This design was run with a modified .lib file in place of the original IHP SG13G2 PDK's. Gate delays, capacitances and power were changed (see the excerpt below), so these are not the results of the original IHP SG13G2. The PDK's .lef, .gds and wire RC files are unchanged.

`src/rtl/param_sync_fifo.sv`:
```
// Single-clock FIFO with wrap-bit pointers, occupancy/threshold flags, error pulses, flush,
// and a choice of first-word-fall-through or registered read port.
module param_sync_fifo #(
  parameter int DATA_W   = 4,
  parameter int ADDR_W   = 8,
  parameter int AF_LEVEL = 252,
  parameter int AE_LEVEL = 4,
  parameter int FWFT     = 1
) (
  input  logic              i_clk,
  input  logic              i_rst_n,
  input  logic              i_flush,
  input  logic              i_wr_en,
  input  logic [DATA_W-1:0] i_wr_data,
  input  logic              i_rd_en,
  output logic [DATA_W-1:0] o_rd_data,
  output logic              o_rd_valid,
  output logic              o_full,
  output logic              o_empty,
  output logic              o_almost_full,
  output logic              o_almost_empty,
  output logic [ADDR_W:0]   o_count,
  output logic              o_overflow,
  output logic              o_underflow
);

  localparam int              DEPTH = 1 << ADDR_W;
  localparam logic [ADDR_W:0] C_AF  = (ADDR_W+1)'(AF_LEVEL);
  localparam logic [ADDR_W:0] C_AE  = (ADDR_W+1)'(AE_LEVEL);
  localparam logic [ADDR_W:0] C_ONE = (ADDR_W+1)'(1);

  logic [DATA_W-1:0] r_mem [DEPTH];
  logic [ADDR_W:0]   r_wptr;
  logic [ADDR_W:0]   r_rptr;
  logic              r_overflow;
  logic              r_underflow;

  logic [ADDR_W:0]   w_count;
  logic              w_full;
  logic              w_empty;
  logic              w_wr_ok;
  logic              w_rd_ok;

  // Status comes only from the registered pointers, never from the request inputs.
  assign w_count = r_wptr - r_rptr;
  assign w_empty = (r_wptr == r_rptr);
  assign w_full  = (r_wptr[ADDR_W] != r_rptr[ADDR_W]) &&
                   (r_wptr[ADDR_W-1:0] == r_rptr[ADDR_W-1:0]);
  assign w_wr_ok = i_wr_en && !w_full;
  assign w_rd_ok = i_rd_en && !w_empty;

  always_ff @(posedge i_clk or negedge i_rst_n) begin
    if (!i_rst_n) begin
      r_wptr      <= '0;
      r_rptr      <= '0;
      r_overflow  <= 1'b0;
      r_underflow <= 1'b0;
    end else if (i_flush) begin
      r_wptr      <= '0;
      r_rptr      <= '0;
      r_overflow  <= 1'b0;
      r_underflow <= 1'b0;
    end else begin
      if (w_wr_ok) r_wptr <= r_wptr + C_ONE;
      if (w_rd_ok) r_rptr <= r_rptr + C_ONE;
      r_overflow  <= i_wr_en && w_full;
      r_underflow <= i_rd_en && w_empty;
    end
  end

  // Storage is deliberately left unreset; the pointers alone define valid contents.
  always_ff @(posedge i_clk) begin
    if (w_wr_ok && !i_flush) r_mem[r_wptr[ADDR_W-1:0]] <= i_wr_data;
  end

  generate
    if (FWFT != 0) begin : g_fwft
      // Drive zero while empty so the port never exposes stale storage.
      assign o_rd_data  = w_empty ? '0 : r_mem[r_rptr[ADDR_W-1:0]];
      assign o_rd_valid = !w_empty;
    end else begin : g_reg
      logic [DATA_W-1:0] r_rd_data;
      logic              r_rd_valid;

      always_ff @(posedge i_clk or negedge i_rst_n) begin
        if (!i_rst_n) begin
          r_rd_data  <= '0;
          r_rd_valid <= 1'b0;
        end else if (i_flush) begin
          r_rd_valid <= 1'b0;
        end else begin
          r_rd_valid <= w_rd_ok;
          if (w_rd_ok) r_rd_data <= r_mem[r_rptr[ADDR_W-1:0]];
        end
      end

      assign o_rd_data  = r_rd_data;
      assign o_rd_valid = r_rd_valid;
    end
  endgenerate

  assign o_full         = w_full;
  assign o_empty        = w_empty;
  assign o_almost_full  = (w_count >= C_AF);
  assign o_almost_empty = (w_count <= C_AE);
  assign o_count        = w_count;
  assign o_overflow     = r_overflow;
  assign o_underflow    = r_underflow;

endmodule

```
`config.mk`:
```
export PLATFORM = ihp-sg13g2
export DESIGN_NAME = param_sync_fifo
export DESIGN_NICKNAME = d
export VERILOG_FILES = /design/src/rtl/param_sync_fifo.sv
export SDC_FILE = /design/constraint.sdc
export NUM_CORES = 1
export LEC_CHECK = 0
export BUFFER_PORTS_ARGS = -buffer_cell sg13g2_buf_2
export CORE_ASPECT_RATIO = 0.9
export CORE_UTILIZATION = 35
export DETAILED_ROUTE_END_ITERATION = 12
export HOLD_SLACK_MARGIN = 0.08
export LIB_FILES = /design/modified/sg13g2_stdcell_typ_1p20V_25C.lib
export SLEW_MARGIN = 15
export SYNTH_ARGS = -nofsm -noshare
export SYNTH_HDL_FRONTEND = slang
export SYNTH_SLANG_ARGS = --single-unit
```
`constraint.sdc`:
```
create_clock -name i_clk -period 1.6 [get_ports i_clk]
set_input_delay 0.08 -clock i_clk [delete_from_list [all_inputs] [get_ports i_clk]]
set_output_delay 0.08 -clock i_clk [all_outputs]
set_load 0.1 [all_outputs]
```
`ihp-sg13g2_excerpts/config.mk`:
```
# Some lines of ihp-sg13g2/config.mk
# The design's config.mk overrides what is set with ?=.
export DONT_USE_CELLS += \
sg13g2_lgcp_1 \
sg13g2_sighold \
sg13g2_slgcp_1 \
sg13g2_dfrbp_2
export CORE_MARGIN ?= 17.5
export PLACE_DENSITY ?= 0.65
export MIN_ROUTING_LAYER    ?= Metal2
export MAX_ROUTING_LAYER    ?= Metal5
```
`ihp-sg13g2_excerpts/tech.lef`:
```
# Some lines of ihp-sg13g2/lef/sg13g2_tech.lef
LAYER Metal2
  TYPE ROUTING ;
  DIRECTION VERTICAL ;
  PITCH 0.48 ;
  WIDTH 0.20 ;
END Metal2
LAYER Metal3
  TYPE ROUTING ;
  DIRECTION HORIZONTAL ;
  PITCH 0.42 ;
  WIDTH 0.20 ;
END Metal3
LAYER Metal4
  TYPE ROUTING ;
  DIRECTION VERTICAL ;
  PITCH 0.48 ;
  WIDTH 0.20 ;
END Metal4
LAYER Metal5
  TYPE ROUTING ;
  DIRECTION HORIZONTAL ;
  PITCH 0.42 ;
  WIDTH 0.20 ;
END Metal5
# Some lines of ihp-sg13g2/lef/sg13g2_stdcell.lef
SITE CoreSite
  CLASS CORE ;
  SIZE 0.48 BY 3.78 ;
END CoreSite
```
`ihp-sg13g2_excerpts/setRC.tcl`:
```
# Some lines of ihp-sg13g2/setRC.tcl
# kohm/um and pF/um, for estimates until the routed wires are extracted.
set_layer_rc -layer Metal2 -resistance 2.53519E-03 -capacitance 1.69121E-04
set_layer_rc -layer Metal3 -resistance 1.54329E-03 -capacitance 1.82832E-04
set_layer_rc -layer Metal4 -resistance 6.31424E-04 -capacitance 1.66454E-04
set_layer_rc -layer Metal5 -resistance 6.84051E-04 -capacitance 8.57431E-05
set_wire_rc -signal -resistance 2.07259E-03 -capacitance 1.73072E-04
set_wire_rc -clock -resistance 2.48603E-03 -capacitance 1.44812E-04
```
`ihp-sg13g2_excerpts/modified/cells.lib`:
```
/* modified .lib: these are not the original PDK's values */
/* An excerpt, not the whole library; the values are the modified ones that the flow read. Cells:
   for some kinds of gate, the type with the most instances after synthesis of run 1. Some cells of
   the worst setup path after synthesis of run 1 are included. Some of that path's arcs have their
   delay table, with only the index points near the path's slews and loads. Where several tables fit
   an arc's edges, the slowest sets its delay; tables that set no delay on this path are left out.
   Further tables are examples, with their first few index points only. Everything else is left out.
   */
/* /design/modified/sg13g2_stdcell_typ_1p20V_25C.lib (modified) */
library (sg13g2_stdcell_typ_1p20V_25C) {
  delay_model : table_lookup;
  capacitive_load_unit (1,pf);
  leakage_power_unit : "1pW";
  time_unit : "1ns";
  voltage_unit : "1V";
  input_threshold_pct_fall : 50;
  input_threshold_pct_rise : 50;
  nom_voltage : 1.2;
  output_threshold_pct_fall : 50;
  output_threshold_pct_rise : 50;
  slew_lower_threshold_pct_fall : 20;
  slew_lower_threshold_pct_rise : 20;
  slew_upper_threshold_pct_fall : 80;
  slew_upper_threshold_pct_rise : 80;
  power_lut_template (POWER_7x7ds1) {
    variable_1 : input_transition_time;
    variable_2 : total_output_net_capacitance;
  }
  lu_table_template (TIMING_DELAY_7x7ds1) {
    variable_1 : input_net_transition;
    variable_2 : total_output_net_capacitance;
  }
  power_lut_template (passive_POWER_7x1ds1) {
    variable_1 : input_transition_time;
  }
  cell (sg13g2_a21oi_1) {
    area : 9.072;
    cell_leakage_power : 119.056;
    pin (Y) {
      direction : "output";
      function : "!((A1*A2)+B1)";
      timing () {
        related_pin : "A1";
        timing_sense : negative_unate;
        timing_type : combinational;
        cell_rise (TIMING_DELAY_7x7ds1) {
          index_1 ("0.0186, 0.0966");
          index_2 ("0.001, 0.0234");
          values ( \
            "0.0440956, 0.167981", \
            "0.0682889, 0.198492" \
          );
        }
      }
    }
    pin (A1) {
      direction : "input";
      capacitance : 0.00289336;
      rise_capacitance : 0.00286648;
      fall_capacitance : 0.00292024;
    }
    pin (A2) {
      direction : "input";
      capacitance : 0.00292751;
      rise_capacitance : 0.00297199;
      fall_capacitance : 0.00288303;
    }
    pin (B1) {
      direction : "input";
      capacitance : 0.00276316;
      rise_capacitance : 0.00283085;
      fall_capacitance : 0.00269548;
    }
  }
  cell (sg13g2_and2_1) {
    area : 9.072;
    cell_leakage_power : 205.039;
    pin (X) {
      direction : "output";
      function : "(A*B)";
    }
    pin (A) {
      direction : "input";
      capacitance : 0.0022883;
      rise_capacitance : 0.00228993;
      fall_capacitance : 0.00228667;
    }
    pin (B) {
      direction : "input";
      capacitance : 0.00228251;
      rise_capacitance : 0.00233055;
      fall_capacitance : 0.00223447;
    }
  }
  cell (sg13g2_and3_1) {
    area : 12.7008;
    pin (X) {
      direction : "output";
      function : "(A*B*C)";
      timing () {
        related_pin : "C";
        timing_sense : positive_unate;
        timing_type : combinational;
        cell_fall (TIMING_DELAY_7x7ds1) {
          index_1 ("0.0966, 0.174");
          index_2 ("0.001, 0.0234");
          values ( \
            "0.117282, 0.18203", \
            "0.145702, 0.211948" \
          );
        }
      }
    }
    pin (A) {
      direction : "input";
      capacitance : 0.00228215;
      rise_capacitance : 0.00227574;
      fall_capacitance : 0.00228855;
    }
    pin (B) {
      direction : "input";
      capacitance : 0.00226297;
      rise_capacitance : 0.00230088;
      fall_capacitance : 0.00222506;
    }
    pin (C) {
      direction : "input";
      capacitance : 0.00227023;
      rise_capacitance : 0.00231895;
      fall_capacitance : 0.00222151;
    }
  }
  cell (sg13g2_buf_2) {
    area : 9.072;
    pin (X) {
      direction : "output";
      function : "A";
      timing () {
        related_pin : "A";
        timing_sense : positive_unate;
        timing_type : combinational;
        cell_fall (TIMING_DELAY_7x7ds1) {
          index_1 ("0.0186, 0.0966");
          index_2 ("0.078, 0.1296");
          values ( \
            "0.156129, 0.213033", \
            "0.193418, 0.250288" \
          );
        }
      }
    }
    pin (A) {
      direction : "input";
      capacitance : 0.0017549;
      rise_capacitance : 0.00178421;
      fall_capacitance : 0.0017256;
    }
  }
  cell (sg13g2_buf_4) {
    area : 14.5152;
    cell_leakage_power : 519.525;
    pin (X) {
      direction : "output";
      function : "A";
      internal_power () {
        related_pin : "A";
        rise_power (POWER_7x7ds1) {
          index_1 ("0.0186, 0.0966, 0.174");
          index_2 ("0.001, 0.0936");
          values ( \
            "0.0258314, 0.0283817", \
            "0.025453, 0.0272316", \
            "0.0258504, 0.0268678" \
          );
        }
      }
    }
    pin (A) {
      direction : "input";
      capacitance : 0.00248044;
      rise_capacitance : 0.00258566;
      fall_capacitance : 0.00237522;
    }
  }
  cell (sg13g2_dfrbpq_1) {
    area : 48.9888;
    cell_leakage_power : 530.937;
    pin (Q) {
      direction : "output";
      function : "IQ";
      timing () {
        related_pin : "CLK";
        timing_sense : non_unate;
        timing_type : rising_edge;
        cell_rise (TIMING_DELAY_7x7ds1) {
          index_1 ("0.0186, 0.0966");
          index_2 ("0.001, 0.0234");
          values ( \
            "0.184448, 0.261436", \
            "0.228782, 0.306448" \
          );
        }
      }
    }
    pin (CLK) {
      direction : "input";
      capacitance : 0.0026312;
      rise_capacitance : 0.00282088;
      fall_capacitance : 0.00240989;
      internal_power () {
        rise_power (passive_POWER_7x1ds1) {
          index_1 ("0.0186, 0.0966, 0.174");
          values ( \
            "0.00972118, 0.00938124, 0.00940447" \
          );
        }
      }
    }
    pin (D) {
      direction : "input";
      capacitance : 0.00134864;
      rise_capacitance : 0.00133905;
      fall_capacitance : 0.00135823;
    }
    pin (RESET_B) {
      direction : "input";
      capacitance : 0.00483233;
      rise_capacitance : 0.00484176;
      fall_capacitance : 0.00482446;
    }
    ff (IQ,IQN) {
      clear : "RESET_B'";
      clocked_on : "CLK";
      next_state : "D";
    }
  }
  cell (sg13g2_inv_1) {
    area : 5.4432;
    cell_leakage_power : 102.065;
    pin (Y) {
      direction : "output";
      function : "!(A)";
    }
    pin (A) {
      direction : "input";
      capacitance : 0.00220794;
      rise_capacitance : 0.00224778;
      fall_capacitance : 0.0021681;
    }
  }
  cell (sg13g2_inv_2) {
    area : 7.2576;
    pin (Y) {
      direction : "output";
      function : "!(A)";
      timing () {
        related_pin : "A";
        timing_sense : negative_unate;
        timing_type : combinational;
        cell_rise (TIMING_DELAY_7x7ds1) {
          index_1 ("0.0966, 0.174, 0.3294, 0.6408");
          index_2 ("0.078, 0.1296");
          values ( \
            "0.161395, 0.228835", \
            "0.197855, 0.268112", \
            "0.259023, 0.340776", \
            "0.350486, 0.457588" \
          );
        }
      }
    }
    pin (A) {
      direction : "input";
      capacitance : 0.00436966;
      rise_capacitance : 0.00444783;
      fall_capacitance : 0.00429148;
    }
  }
  cell (sg13g2_mux2_1) {
    area : 18.144;
    cell_leakage_power : 288.217;
    pin (X) {
      direction : "output";
      function : "(!S*A0)+(S*A1)";
      timing () {
        related_pin : "A0";
        timing_sense : positive_unate;
        timing_type : combinational;
        cell_rise (TIMING_DELAY_7x7ds1) {
          index_1 ("0.0186, 0.0966");
          index_2 ("0.001, 0.0234");
          values ( \
            "0.0964255, 0.182619", \
            "0.13977, 0.226369" \
          );
        }
      }
      internal_power () {
        related_pin : "S";
        rise_power (POWER_7x7ds1) {
          index_1 ("0.0186, 0.0966, 0.174");
          index_2 ("0.001, 0.0234");
          values ( \
            "0.0139782, 0.0145643", \
            "0.0138376, 0.014394", \
            "0.0137895, 0.0142369" \
          );
        }
      }
    }
    pin (A0) {
      direction : "input";
      capacitance : 0.00275274;
      rise_capacitance : 0.00279478;
      fall_capacitance : 0.0027107;
    }
    pin (A1) {
      direction : "input";
      capacitance : 0.00285576;
      rise_capacitance : 0.00289763;
      fall_capacitance : 0.0028139;
    }
    pin (S) {
      direction : "input";
      capacitance : 0.00499981;
      rise_capacitance : 0.00504562;
      fall_capacitance : 0.00495399;
    }
  }
  cell (sg13g2_nand2_1) {
    area : 7.2576;
    cell_leakage_power : 122.681;
    pin (Y) {
      direction : "output";
      function : "!(A*B)";
      timing () {
        related_pin : "A";
        timing_sense : negative_unate;
        timing_type : combinational;
        cell_rise (TIMING_DELAY_7x7ds1) {
          index_1 ("0.0186, 0.0966");
          index_2 ("0.001, 0.0234");
          values ( \
            "0.0181744, 0.0694882", \
            "0.0349645, 0.10361" \
          );
        }
      }
    }
    pin (A) {
      direction : "input";
      capacitance : 0.00204901;
      rise_capacitance : 0.00207862;
      fall_capacitance : 0.0020194;
    }
    pin (B) {
      direction : "input";
      capacitance : 0.00211447;
      rise_capacitance : 0.00219818;
      fall_capacitance : 0.00203074;
    }
  }
  cell (sg13g2_nor2_1) {
    area : 7.2576;
    cell_leakage_power : 128.531;
    pin (Y) {
      direction : "output";
      function : "!(A+B)";
    }
    pin (A) {
      direction : "input";
      capacitance : 0.00203726;
      rise_capacitance : 0.00201816;
      fall_capacitance : 0.00205635;
    }
    pin (B) {
      direction : "input";
      capacitance : 0.00195577;
      rise_capacitance : 0.00200516;
      fall_capacitance : 0.00190638;
    }
  }
  cell (sg13g2_nor4_2) {
    area : 21.7728;
    pin (Y) {
      direction : "output";
      function : "!(A+B+C+D)";
      timing () {
        related_pin : "C";
        timing_sense : negative_unate;
        timing_type : combinational;
        cell_fall (TIMING_DELAY_7x7ds1) {
          index_1 ("0.3294, 0.6408, 1.263, 2.5074");
          index_2 ("0.001, 0.0468, 0.078");
          values ( \
            "0.0834403, 0.194551, 0.242632", \
            "0.107528, 0.26543, 0.331599", \
            "0.134601, 0.363291, 0.45799", \
            "0.159214, 0.483642, 0.624208" \
          );
        }
      }
    }
    pin (A) {
      direction : "input";
      capacitance : 0.00385845;
      rise_capacitance : 0.00381387;
      fall_capacitance : 0.00390302;
    }
    pin (B) {
      direction : "input";
      capacitance : 0.0038305;
      rise_capacitance : 0.00381887;
      fall_capacitance : 0.00384212;
    }
    pin (C) {
      direction : "input";
      capacitance : 0.00380028;
      rise_capacitance : 0.0038191;
      fall_capacitance : 0.00378146;
    }
    pin (D) {
      direction : "input";
      capacitance : 0.00370776;
      rise_capacitance : 0.00383152;
      fall_capacitance : 0.003584;
    }
  }
  cell (sg13g2_o21ai_1) {
    area : 9.072;
    cell_leakage_power : 132.972;
    pin (Y) {
      direction : "output";
      function : "!((A1+A2)*B1)";
      timing () {
        related_pin : "B1";
        timing_sense : negative_unate;
        timing_type : combinational;
        when : "(!A1 * A2)";
        cell_fall (TIMING_DELAY_7x7ds1) {
          index_1 ("0.0186, 0.0966");
          index_2 ("0.001, 0.0234");
          values ( \
            "0.0290059, 0.11915", \
            "0.0487528, 0.15666" \
          );
        }
      }
    }
    pin (A1) {
      direction : "input";
      capacitance : 0.00293325;
      rise_capacitance : 0.00301384;
      fall_capacitance : 0.00285266;
    }
    pin (A2) {
      direction : "input";
      capacitance : 0.00290632;
      rise_capacitance : 0.00306896;
      fall_capacitance : 0.00274368;
    }
    pin (B1) {
      direction : "input";
      capacitance : 0.00279238;
      rise_capacitance : 0.00287067;
      fall_capacitance : 0.00271409;
    }
  }
  cell (sg13g2_or2_1) {
    area : 9.072;
    cell_leakage_power : 93.0649;
    pin (X) {
      direction : "output";
      function : "(A+B)";
      timing () {
        related_pin : "A";
        timing_sense : positive_unate;
        timing_type : combinational;
        cell_rise (TIMING_DELAY_7x7ds1) {
          index_1 ("0.0186, 0.0966, 0.174");
          index_2 ("0.001, 0.0234, 0.039");
          values ( \
            "0.0512937, 0.11133, 0.150854", \
            "0.0851127, 0.145625, 0.185198", \
            "0.106922, 0.168226, 0.207761" \
          );
        }
      }
    }
    pin (A) {
      direction : "input";
      capacitance : 0.00190094;
      rise_capacitance : 0.00189366;
      fall_capacitance : 0.00190821;
    }
    pin (B) {
      direction : "input";
      capacitance : 0.00176878;
      rise_capacitance : 0.0018087;
      fall_capacitance : 0.00172886;
    }
  }
  cell (sg13g2_tiehi) {
    area : 7.2576;
    cell_leakage_power : 66.1954;
    pin (L_HI) {
      direction : "output";
      function : "1";
    }
  }
  cell (sg13g2_xnor2_1) {
    area : 14.5152;
    cell_leakage_power : 262.935;
    pin (Y) {
      direction : "output";
      function : "!(A^B)";
    }
    pin (A) {
      direction : "input";
      capacitance : 0.00573423;
      rise_capacitance : 0.00576808;
      fall_capacitance : 0.00570037;
    }
    pin (B) {
      direction : "input";
      capacitance : 0.00519008;
      rise_capacitance : 0.0052118;
      fall_capacitance : 0.00516835;
    }
  }
  cell (sg13g2_xor2_1) {
    area : 14.5152;
    pin (X) {
      direction : "output";
      function : "(A^B)";
      timing () {
        related_pin : "B";
        timing_sense : positive_unate;
        timing_type : combinational;
        when : "!A";
        cell_rise (TIMING_DELAY_7x7ds1) {
          index_1 ("0.0186, 0.0966");
          index_2 ("0.0648, 0.108");
          values ( \
            "0.334667, 0.523637", \
            "0.360976, 0.549917" \
          );
        }
      }
    }
    pin (A) {
      direction : "input";
      capacitance : 0.00586018;
      rise_capacitance : 0.00592992;
      fall_capacitance : 0.00579042;
    }
    pin (B) {
      direction : "input";
      capacitance : 0.00523832;
      rise_capacitance : 0.00532111;
      fall_capacitance : 0.00515554;
    }
  }
}
```
Results with the modified .lib:
# ---- The excerpt's cells in the synthesized netlist of run 1
# cell_type count area_um2
set synth_cell_usage {}
lappend synth_cell_usage {mux2_1 1052 19087.5}
lappend synth_cell_usage {dfrbpq_1 1044 51144.3}
lappend synth_cell_usage {buf_4 176 2554.7}
lappend synth_cell_usage {nand2_1 134 972.5}
lappend synth_cell_usage {nor2_1 134 972.5}
lappend synth_cell_usage {buf_2 99 898.1}
lappend synth_cell_usage {o21ai_1 46 417.3}
lappend synth_cell_usage {a21oi_1 33 299.4}
lappend synth_cell_usage {and2_1 29 263.1}
lappend synth_cell_usage {inv_1 19 103.4}
lappend synth_cell_usage {xnor2_1 18 261.3}
lappend synth_cell_usage {xor2_1 17 246.8}
lappend synth_cell_usage {or2_1 6 54.4}
lappend synth_cell_usage {nor4_2 4 87.1}
lappend synth_cell_usage {and3_1 3 38.1}
lappend synth_cell_usage {inv_2 3 21.8}
lappend synth_cell_usage {tiehi 1 7.3}
lappend synth_cell_usage {{other types (23)} 891 18801.6}
lappend synth_cell_usage {total 3709 96231.1}

# ---- Cell delays on the worst setup path before layout of run 1
# Ideal clock, no wire load.
dict set report synth_path_start {
  path_type {register to output}
  launch_clk_at_ns 0.0000
}
# cell_type pins edge_in_out input_slew_ns fanout load_cap_pF arc_delay_ns t_out_ns
set synth_path_arcs {}
lappend synth_path_arcs {dfrbpq_1 {CLK to Q} {rise to rise} 0.0000 1 0.0116 0.2103 0.2103}
lappend synth_path_arcs {buf_16 {A to X} {rise to rise} 0.0683 5 0.0216 0.0832 0.2935}
lappend synth_path_arcs {xor2_1 {B to X} {rise to rise} 0.0215 3 0.1058 0.5152 0.8087}
lappend synth_path_arcs {nor4_2 {C to Y} {rise to fall} 0.6731 2 0.0042 0.1204 0.9291}
lappend synth_path_arcs {and3_1 {C to X} {fall to fall} 0.1011 1 0.0017 0.1210 1.0501}
lappend synth_path_arcs {buf_2 {A to X} {fall to fall} 0.0224 6 0.1128 0.1963 1.2465}
lappend synth_path_arcs {inv_2 {A to Y} {fall to rise} 0.1782 5 0.1094 0.2424 1.4889}
lappend synth_path_arcs {and2_1 {A to X} {rise to rise} 0.2260 1 0.0029 0.1478 1.6366}
lappend synth_path_arcs {o21ai_1 {B1 to Y} {rise to fall} 0.0365 1 0.0020 0.0378 1.6745}
lappend synth_path_arcs {nor4_1 {A to Y} {fall to rise} 0.0324 1 0.1000 1.1451 2.8196}
dict set report synth_capture {
  t_arrival_ns 2.8196
  required_ns 1.5200
  slack_ns -1.2996
}

Results with the modified .lib:
==> results of run 1 <==
worst min path at each step:
stage	cells after the start	end	from
2_1_floorplan	2	o_overflow$_DFF_PN0_	i_wr_en
3_3_place_gp	1	o_underflow$_DFF_PN0_	i_rst_n
3_5_place_dp	1	o_overflow$_DFF_PN0_	i_rst_n
4_1_cts	3	r_mem[252][2]$_DFFE_PP_	i_wr_data[2]
5_1_grt	3	r_mem[252][2]$_DFFE_PP_	i_wr_data[2]
6_report	3	r_mem[247][2]$_DFFE_PP_	i_wr_data[2]
metrics by stage:
| stage | util | worst slack, ps | setup TNS (ps) |
|---|---|---|---|
| 6_report | 0.4280 | -1023 | -360570 |
| 5_1_grt | 0.4280 | -1216 | -461190 |
| 4_1_cts | 0.4261 | -1116 | -331350 |
| 3_5_place_dp | 0.3873 | -1128 | -625020 |
| 3_3_place_gp | 0.3873 | -1113 | -595610 |
| 2_1_floorplan | - | -692.8 | -302690 |
sequential cells by signal, summed over array words and instances (netlist names):
name	cells
o_overflow	1
o_underflow	1
r_mem	1024
r_rptr	9
r_wptr	9
synth_stat cells, drive strengths merged:
master  instances  area share
and2           30      0.0028
mux4          277        0.11
buf           599       0.089
nand2b         47      0.0045
dfrbpq       1044        0.53
xor2           17      0.0026
and4            1     0.00015
nor2          185       0.016
and3            3     0.00040
or2             6     0.00057
nor3           15      0.0016
a21oi          34      0.0033
nor2b          16      0.0015
nand3b          2     0.00026
mux2         1052        0.20
inv            22      0.0013
nand4          10      0.0011
or4             2     0.00030
nand2         200       0.018
nand3          22      0.0021
a22oi          27      0.0030
o21ai          46      0.0043
a21o            2     0.00026
tiehi           1    0.000075
a221oi         18      0.0027
xnor2          18      0.0027
nor4           13      0.0019
logic make-up (layout without fill, tap and decap cells):
family,Yosys count,after routing
buf+inv,621,1575
flops,1044,1044
xor+xnor,35,35
other cells,1,1024
simple gates,552,552
mux,1329,1329
compound gates,127,127
critical path: stages (launching register included):
cell,delay (ps)
dfrbpq_2,230
buf_16,90
buf_16,70
buf_16,70
buf_16,70
buf_16,60
mux4_1,250
mux4_1,300
buf_2,120
mux4_1,260
nor2_2,80
nor4_2,350
buf_8,200
area by class of cell:
| type | count | area [µm²] | share of cell area |
|---|---|---|---|
| inverter | 22 | 177.8 | 0.001520 |
| tie | 1024 | 7432 | 0.06353 |
| multi-input combinational | 2043 | 37040 | 0.3167 |
| clock buffer | 186 | 8354 | 0.07141 |
| sequential | 1044 | 51150 | 0.4372 |
| timing repair buffer | 1367 | 12830 | 0.1097 |
routing by layer:
layer / up-vias / global-route usage / wire (µm)
Metal1: 17104 / - / -
Metal2: 15336 / 0.1808 / 99170
Metal3: 406 / 0.1437 / 96080
Metal4: 8 / 0.001530 / 3301
Metal5: - / 0 / 82
timing repair:
action,4_1_cts,5_1_grt
setup buffers,26,12
endpoints found under the hold margin,23,0
gates resized for setup,270,64
endpoints found under the setup margin,1062,1061
pin swaps,38,34
hold buffers,5,0
gates cloned,0,0
power breakdown:
| part | internal [mW] | switching (mW) |
|---|---|---|
| logic | 5.12 | 2.85 |
| clock network | 24.1 | 7.23 |
| registers | 31.3 | 0.0614 |
| total | 60.5 | 10.1 |
==> results_dict.tcl, run 1 <==
set metrics [dict create \
    initial_core_util 0.3521 \
    drtIter0Drc 1518 \
    clockRootBuffer "buf_16" \
    crit_fanout 7 \
    drv_fanout 1 \
    clock_latency_ps 370 \
    synth_area_mm2 0.09623 \
    r2r_cells 15 \
    vdd_drop_max_mv 18.53 \
    setup.worst_path.start_class "flip-flop" \
    place_inst 5462 \
    timing.hold.ws_ps 207.7 \
    io_buffer_count 28 \
    violations "max-fanout violations, negative setup slack" \
    wl_um 198600 \
    coreArea_mm2 0.2733 \
    critPathRequiredTime_ps 1520 \
    syn_inst 3709 \
    post-route-period-util 1.639 \
    cts_tree "done" \
    rr_startpoint "r_rptr[2]$_DFFE_PN0P_" \
    tightest_slew_ps 468.8 \
    vias_per_cell 5.778 \
    synth.lib_cells_used.distinct 40 \
    place_area_mm2 0.1059 \
    synth_compound_area_frac 0.01362 \
    max_freq_mhz 381.3 \
    final_cells 5686 \
    final-max-slew-violation-count 0 \
    taps 0 \
    fp-row-count 131 \
    grt_max_degree 17 \
    dp_hpwl_um 153300 \
    relSlewSlack 0.8130 \
    first_pass_iters 5 \
    totalPowerFinal_mw 70.68 \
    grt_pass1_wl_um 288500 \
    hold_viol 0 \
    power.leakage_nw 12300 \
    first_global_vias 35912 \
    path_class "flip-flop to output pin" \
    setup_viol 1056 \
    die_x_um 587.7 \
    worstSetupEndpointType "output pin" \
    wire_per_inst_um 34.93 \
    antenna_cells 0 \
    final_cell_mix "mux2_1, dfrbpq_1, tiehi, buf_1, mux4_1" \
    yosys.area_share.simple 0.05083 \
    num_vias 32854 \
    drc 0 \
    numCtsBuffers 180 \
    fin_crit_ps 2623 \
    die_h_um 532.4 \
    r2r_setup_slack_ps -440 \
    htree_num_levels 5 \
    seq_area_frac_synth 0.5315 \
    crit_start "r_rptr[2]$_DFFE_PN0P_" \
    fin_ws_ps -1023 \
    syn_to_final_growth_pct 21.57 \
    drive_gt1_frac 0.1574 \
    powerDensity_mw_per_mm2 604.2 \
    final_nets 5691 \
    worst_ep_arrival_time_ps 2540 \
    ys_warn_count 1 \
    fin_area_mm2 0.1170 \
    synth_mux_area_frac 0.3080 \
    antenna_found_initial 0 \
    fp.dieArea_mm2 0.3129 \
    ioPinCount 29 \
    postSynthAreaPerCell_um2 25.95 \
    cts_sinks 1044 \
    grt_overflow 0 \
    ant_nets 0 \
    reg2reg_to "r_mem[93][3]$_DFFE_PP_" \
    cp-endpoint "o_rd_data[0]" \
    holdCritPathClass "input port to flip-flop" \
    drv_cap 0 \
    synth-seq-cells 1044 \
    cts.path.max_buffers 4 \
    outcome "finished, violations left" \
    finalClockSkew_ps 11.99 \
    place_congestion 0.4678 \
    layout_commonest_cell "mux2_1" \
    rsz0062_at_grt "yes" \
    grtUsageTotal 0.08084 \
    fillers 15470 \
    synth_xor_area_frac 0.005279 \
    clk_pin_slew_worst_paths_ps 30 \
    synth_comb_area_leader "multiplexers" \
]
Power figures use the tool's default switching activity.
==> run 2: changes to the inputs <==
--- a/config.mk
+++ b/config.mk
@@ -6,11 +6,13 @@
 export NUM_CORES = 1
 export LEC_CHECK = 0
 export BUFFER_PORTS_ARGS = -buffer_cell sg13g2_buf_2
+export CAP_MARGIN = 10
 export CORE_ASPECT_RATIO = 0.9
 export CORE_UTILIZATION = 35
 export DETAILED_ROUTE_END_ITERATION = 12
 export HOLD_SLACK_MARGIN = 0.08
 export LIB_FILES = /design/modified/sg13g2_stdcell_typ_1p20V_25C.lib
+export REMOVE_ABC_BUFFERS = 1
 export SLEW_MARGIN = 15
 export SYNTH_ARGS = -nofsm -noshare
 export SYNTH_HDL_FRONTEND = slang
Results with the modified .lib:
==> run 2 against run 1 <==
Net effect:
- the flow still finishes with violations (max-fanout violations, negative setup slack)
- utilization is 0.83 points higher
- global-route usage about the same
- fmax increased by 7.1%
- wire length shrank 0.34%
- largest cell class unchanged
==> results_dict.tcl, run 2 (synthesis results as in run 1) <==
set metrics [dict create \
    fin_crit_ps 2448 \
    first_global_vias 36658 \
    cts_tree "done" \
    final_util 0.4362 \
    die_x_um 587.7 \
    antenna_cells 0 \
    finalClockSkew_ps 21.43 \
    r2r_cells 21 \
    setup.worst_path.start_class "flip-flop" \
    wire_per_inst_um 33.71 \
    power.leakage_nw 12190 \
    cts_sinks 1044 \
    vias_per_cell 5.673 \
    path_class "flip-flop to output pin" \
    cts.path.max_buffers 4 \
    relSlewSlack 0.8741 \
    die_h_um 532.4 \
    violations "max-fanout violations, negative setup slack" \
    layout_commonest_cell "mux2_1" \
    first_pass_iters 5 \
    syn_to_final_growth_pct 23.91 \
    clock_latency_ps 390 \
    antenna_found_initial 1 \
    outcome "finished, violations left" \
    drtIter0Drc 1687 \
    drv_fanout 1 \
    num_vias 33311 \
    clk_pin_slew_worst_paths_ps 20 \
    fin_ws_ps -848.2 \
    ioPinCount 29 \
    place_congestion 0.4579 \
    numCtsBuffers 180 \
    worstSetupEndpointType "output pin" \
    grt_pass1_wl_um 288800 \
    initial_core_util 0.3521 \
    worst_ep_arrival_time_ps 2370 \
    setup_viol 1062 \
    taps 0 \
    critPathRequiredTime_ps 1520 \
    htree_num_levels 5 \
    final_nets 5879 \
    dp_hpwl_um 153400 \
    largest_reg_flops 1024 \
    holdCritPathClass "input port to flip-flop" \
    vdd_drop_max_mv 22.55 \
    io_buffer_count 28 \
    fp-row-count 131 \
    wl_um 198000 \
    drv_cap 0 \
    max_freq_mhz 408.5 \
    powerDensity_mw_per_mm2 595.8 \
    clockRootBuffer "buf_16" \
    grt_max_degree 17 \
    final-max-slew-violation-count 0 \
    final_cell_mix "mux2_1, dfrbpq_1, buf_1, tiehi, buf_2" \
    coreArea_mm2 0.2733 \
    hold_viol 0 \
    timing.hold.ws_ps 217.5 \
    ant_nets 0 \
    crit_fanout 6 \
    post-route-period-util 1.530 \
    rsz0062_at_grt "yes" \
    grtUsageTotal 0.08069 \
    fp.dieArea_mm2 0.3129 \
    grt_overflow 0 \
    hold_depth 4 \
    drc 0 \
    tightest_slew_ps 315.6 \
    drive_gt1_frac 0.1591 \
]
## run 2: cell count changes in the layout (fill, tap and decap cells not counted), moves of 41 or more
cell	before	now
buf_1	970	1039
buf_8	53	122
buf_2	265	314
nand2_1	56	97
nand2_2	144	103
## run 2: metrics by stage
step / worst slack [ps] / power, mW / instances / TNS, ps / instance area (µm²)
6_report: -848.2 / 71.05 / 5872 / -573730 / 119200
5_1_grt: -1056 / 72.49 / 5872 / -674580 / 119200
4_1_cts: -993.2 / 70.41 / 5813 / -473630 / 117000
3_5_place_dp: -1022 / 38.08 / 5591 / -580730 / 106400
3_3_place_gp: -1019 / 38.06 / 5591 / -541780 / 106400
2_1_floorplan: -7860 / 37.03 / 4133 / -7140340 / 95050
## run 2: area by class of cell
cell class | instances | area, µm²
Clock buffer | 184 | 8346
Fill cell | 15425 | 154100
Inverter | 22 | 143.3
Multi-Input combinational cell | 2043 | 36750
Sequential cell | 1044 | 51150
Tie cell | 1024 | 7432
Timing Repair Buffer | 1555 | 15420
## run 2: where the power goes
group          internal (mW)  switching, mW  total (mW)
combinational           5.38           2.93        8.31
sequential              31.3         0.0693        31.4
clock                   24.1           7.25        31.3
## run 2: path summary, 6_finish.rpt
kind | start | endpoint | slack [ps]
worst min register to register | r_mem[21][0]$_DFFE_PP_ | r_mem[21][0]$_DFFE_PP_ | 380
worst max register to register | r_rptr[0]$_DFFE_PN0P_ | r_mem[24][2]$_DFFE_PP_ | -720
min in group asynchronous | i_rst_n | o_underflow$_DFF_PN0_ | 380
max in group asynchronous | i_rst_n | r_wptr[1]$_DFFE_PN0P_ | 780
worst max-delay path | r_rptr[0]$_DFFE_PN0P_ | o_rd_data[1] | -850
worst min-delay path | i_wr_data[2] | r_mem[117][2]$_DFFE_PP_ | 220
## run 2: metal layers
layer / share of wire / vias to the layer above / wire length, µm / global-route usage
Metal1: - / 17461 / - / -
Metal2: 0.49 / 15313 / 97450 / 0.1790
Metal3: 0.48 / 516 / 95390 / 0.1428
Metal4: 0.022 / 21 / 4305 / 0.002308
Metal5: 0.0041 / - / 815 / 0.001187
## run 2: timing repair
action / in CTS / in global routing
endpoints found under the hold margin: 32 / 0
endpoints found under the setup margin: 1061 / 1061
resized for setup: 291 / 237
pin swaps: 37 / 50
setup buffers: 36 / 62
hold buffers: 4 / 0
## run 2: critical path: stages (launching register included)
cell	delay (ps)
dfrbpq_2	290
buf_16	120
buf_16	70
buf_8	70
mux4_1	270
mux4_1	330
mux4_1	360
mux2_1	200
a21o_2	170
buf_16	110
==> run 3: changes to the inputs <==
--- a/config.mk
+++ b/config.mk
@@ -9,10 +9,12 @@
 export CAP_MARGIN = 10
 export CORE_ASPECT_RATIO = 0.9
 export CORE_UTILIZATION = 35
+export CTS_BUF_LIST = sg13g2_buf_8
 export DETAILED_ROUTE_END_ITERATION = 12
 export HOLD_SLACK_MARGIN = 0.08
 export LIB_FILES = /design/modified/sg13g2_stdcell_typ_1p20V_25C.lib
 export REMOVE_ABC_BUFFERS = 1
+export SETUP_SLACK_MARGIN = 0.3
 export SLEW_MARGIN = 15
 export SYNTH_ARGS = -nofsm -noshare
 export SYNTH_HDL_FRONTEND = slang
Results with the modified .lib:
==> run 3 against run 2 <==
Net effect:
- the flow still finishes with violations (max-fanout violations, negative setup slack)
- cell count down 0.43%
- final area down 4.1%
- register-to-register slack improved by 240 ps
- sequential share of layout area increased by 1.9 points
- non-clock buffer count fell by 51
- fmax down 4.2%
- count of clock-buffer cells in the layout up 10
- first-iteration DRC count decreased by 6.2%
- die area unchanged
- sequential cell count stayed put
- sequential power about the same
- highest routed layer unchanged
==> results_dict.tcl, run 3 (synthesis results as in run 1) <==
set metrics [dict create \
    cts_tree "done" \
    fin_crit_ps 2554 \
    critPathRequiredTime_ps 1520 \
    fp.dieArea_mm2 0.3129 \
    vdd_drop_max_mv 12.96 \
    fp-row-count 131 \
    outcome "finished, violations left" \
    largest_reg_flops 1024 \
    cts_sinks 1044 \
    drtIter0Drc 1583 \
    htree_num_levels 5 \
    clockRootBuffer "buf_8" \
    hold_viol 0 \
    dpl_worst_slack_ps -1022 \
    worstSetupEndpointType "output pin" \
    taps 0 \
    layout_commonest_cell "mux2_1" \
    rsz0062_at_grt "yes" \
    powerDensity_mw_per_mm2 512.3 \
    grt_overflow 0 \
    final_nets 5831 \
    wl_um 196100 \
    power.leakage_nw 12310 \
    final_util 0.4182 \
    grtUsageTotal 0.08012 \
    max_freq_mhz 391.5 \
    drv_cap 0 \
    dp_hpwl_um 153400 \
    syn_to_final_growth_pct 18.78 \
    drive_gt1_frac 0.1531 \
    violations "max-fanout violations, negative setup slack" \
    final_cell_mix "mux2_1, dfrbpq_1, tiehi, buf_1, buf_2" \
    drc 0 \
    antenna_found_initial 1 \
    wire_per_inst_um 33.54 \
    grt_pass1_wl_um 286900 \
    setup.worst_path.start_class "flip-flop" \
    die_x_um 587.7 \
    finalClockSkew_ps 26.88 \
    cts.path.max_buffers 4 \
    crit_fanout 6 \
    first_pass_iters 4 \
    place_congestion 0.4579 \
    grt_max_degree 17 \
    coreArea_mm2 0.2733 \
    fillers 15815 \
    initial_core_util 0.3521 \
    relSlewSlack 0.8688 \
    path_class "flip-flop to output pin" \
    vias_per_cell 5.642 \
    ioPinCount 29 \
    fin_ws_ps -954.3 \
    numCtsBuffers 183 \
    post-route-period-util 1.596 \
    die_h_um 532.4 \
    setup_viol 1057 \
    ant_nets 0 \
    num_vias 32987 \
    first_global_vias 36524 \
    antenna_cells 0 \
    final-max-slew-violation-count 0 \
    io_buffer_count 28 \
    worst_ep_arrival_time_ps 2470 \
    clock_latency_ps 450 \
    clk_pin_slew_worst_paths_ps 30 \
    holdCritPathClass "input port to flip-flop" \
    totalPowerFinal_mw 58.56 \
    tightest_slew_ps 328.9 \
    drv_fanout 1 \
]
[run 3: where the power goes]
part	total [mW]	switching [mW]	internal [mW]
Sequential	31.3	0.0675	31.3
Combinational	7.90	2.88	5.02
Clock	19.3	6.40	12.9
[run 3: worst max-delay path: stages (launching register included)]
cell and delay [ps]:
dfrbpq_2 240, buf_4 150, buf_4 160, mux4_1 300
mux4_1 380, buf_2 130, mux4_1 220, mux2_1 160
a21o_2 170, buf_8 120
[run 3: path summary, 6_finish.rpt]
kind / startpoint / endpoint / slack (ps) / cells past startpoint
max in group asynchronous: i_rst_n / r_wptr[7]$_DFFE_PN0P_ / 840 / 4
worst max-delay path: r_rptr[2]$_DFFE_PN0P_ / o_rd_data[1] / -950 / 9
min in group asynchronous: i_rst_n / o_underflow$_DFF_PN0_ / 320 / 2
worst min register to register: r_mem[19][1]$_DFFE_PP_ / r_mem[19][1]$_DFFE_PP_ / 380 / 1
worst max register to register: r_rptr[0]$_DFFE_PN0P_ / r_mem[118][3]$_DFFE_PP_ / -480 / 14
worst min-delay path: i_wr_data[0] / r_mem[123][0]$_DFFE_PP_ / 190 / 3
[run 3: stage by stage]
stage                      TNS, ps  area (µm²)  hold WS, ps  std cells
final                      -412770      114300        191.5       5847
after global routing       -510480      114300        106.9       5847
after CTS                  -450360      112900        86.99       5824
after detailed placement   -580730      106400        309.8       5591
after global placement     -541780      106400        309.3       5591
after floorplan           -7140340       95050        139.5       4133
[run 3: cell type report]
type                    count  area (µm²)  area share
clock inverters            16       92.53   0.0008095
multi-input cells        2043       36670      0.3208
inverters                  22       143.3    0.001254
tie cells                1024        7432     0.06502
flip-flops and latches   1044       51150      0.4475
repair buffers           1504       14250      0.1246
clock buffers             194        4576     0.04003
[run 3: timing repair]
action / in CTS / in global routing
pin swaps: 29 / 28
hold buffers: 5 / 2
gates resized for setup: 272 / 149
hold endpoints to repair: 35 / 6
setup buffers: 18 / 21
gates cloned: 0 / 0
endpoints found under the setup margin: 1062 / 1062
[run 3: layer usage]
metal	global-route usage	wire, µm	share of wire
Metal4	0.002176	4239	0.022
Metal5	0.001393	896	0.0046
Metal3	0.1422	94640	0.48
Metal2	0.1770	96340	0.49
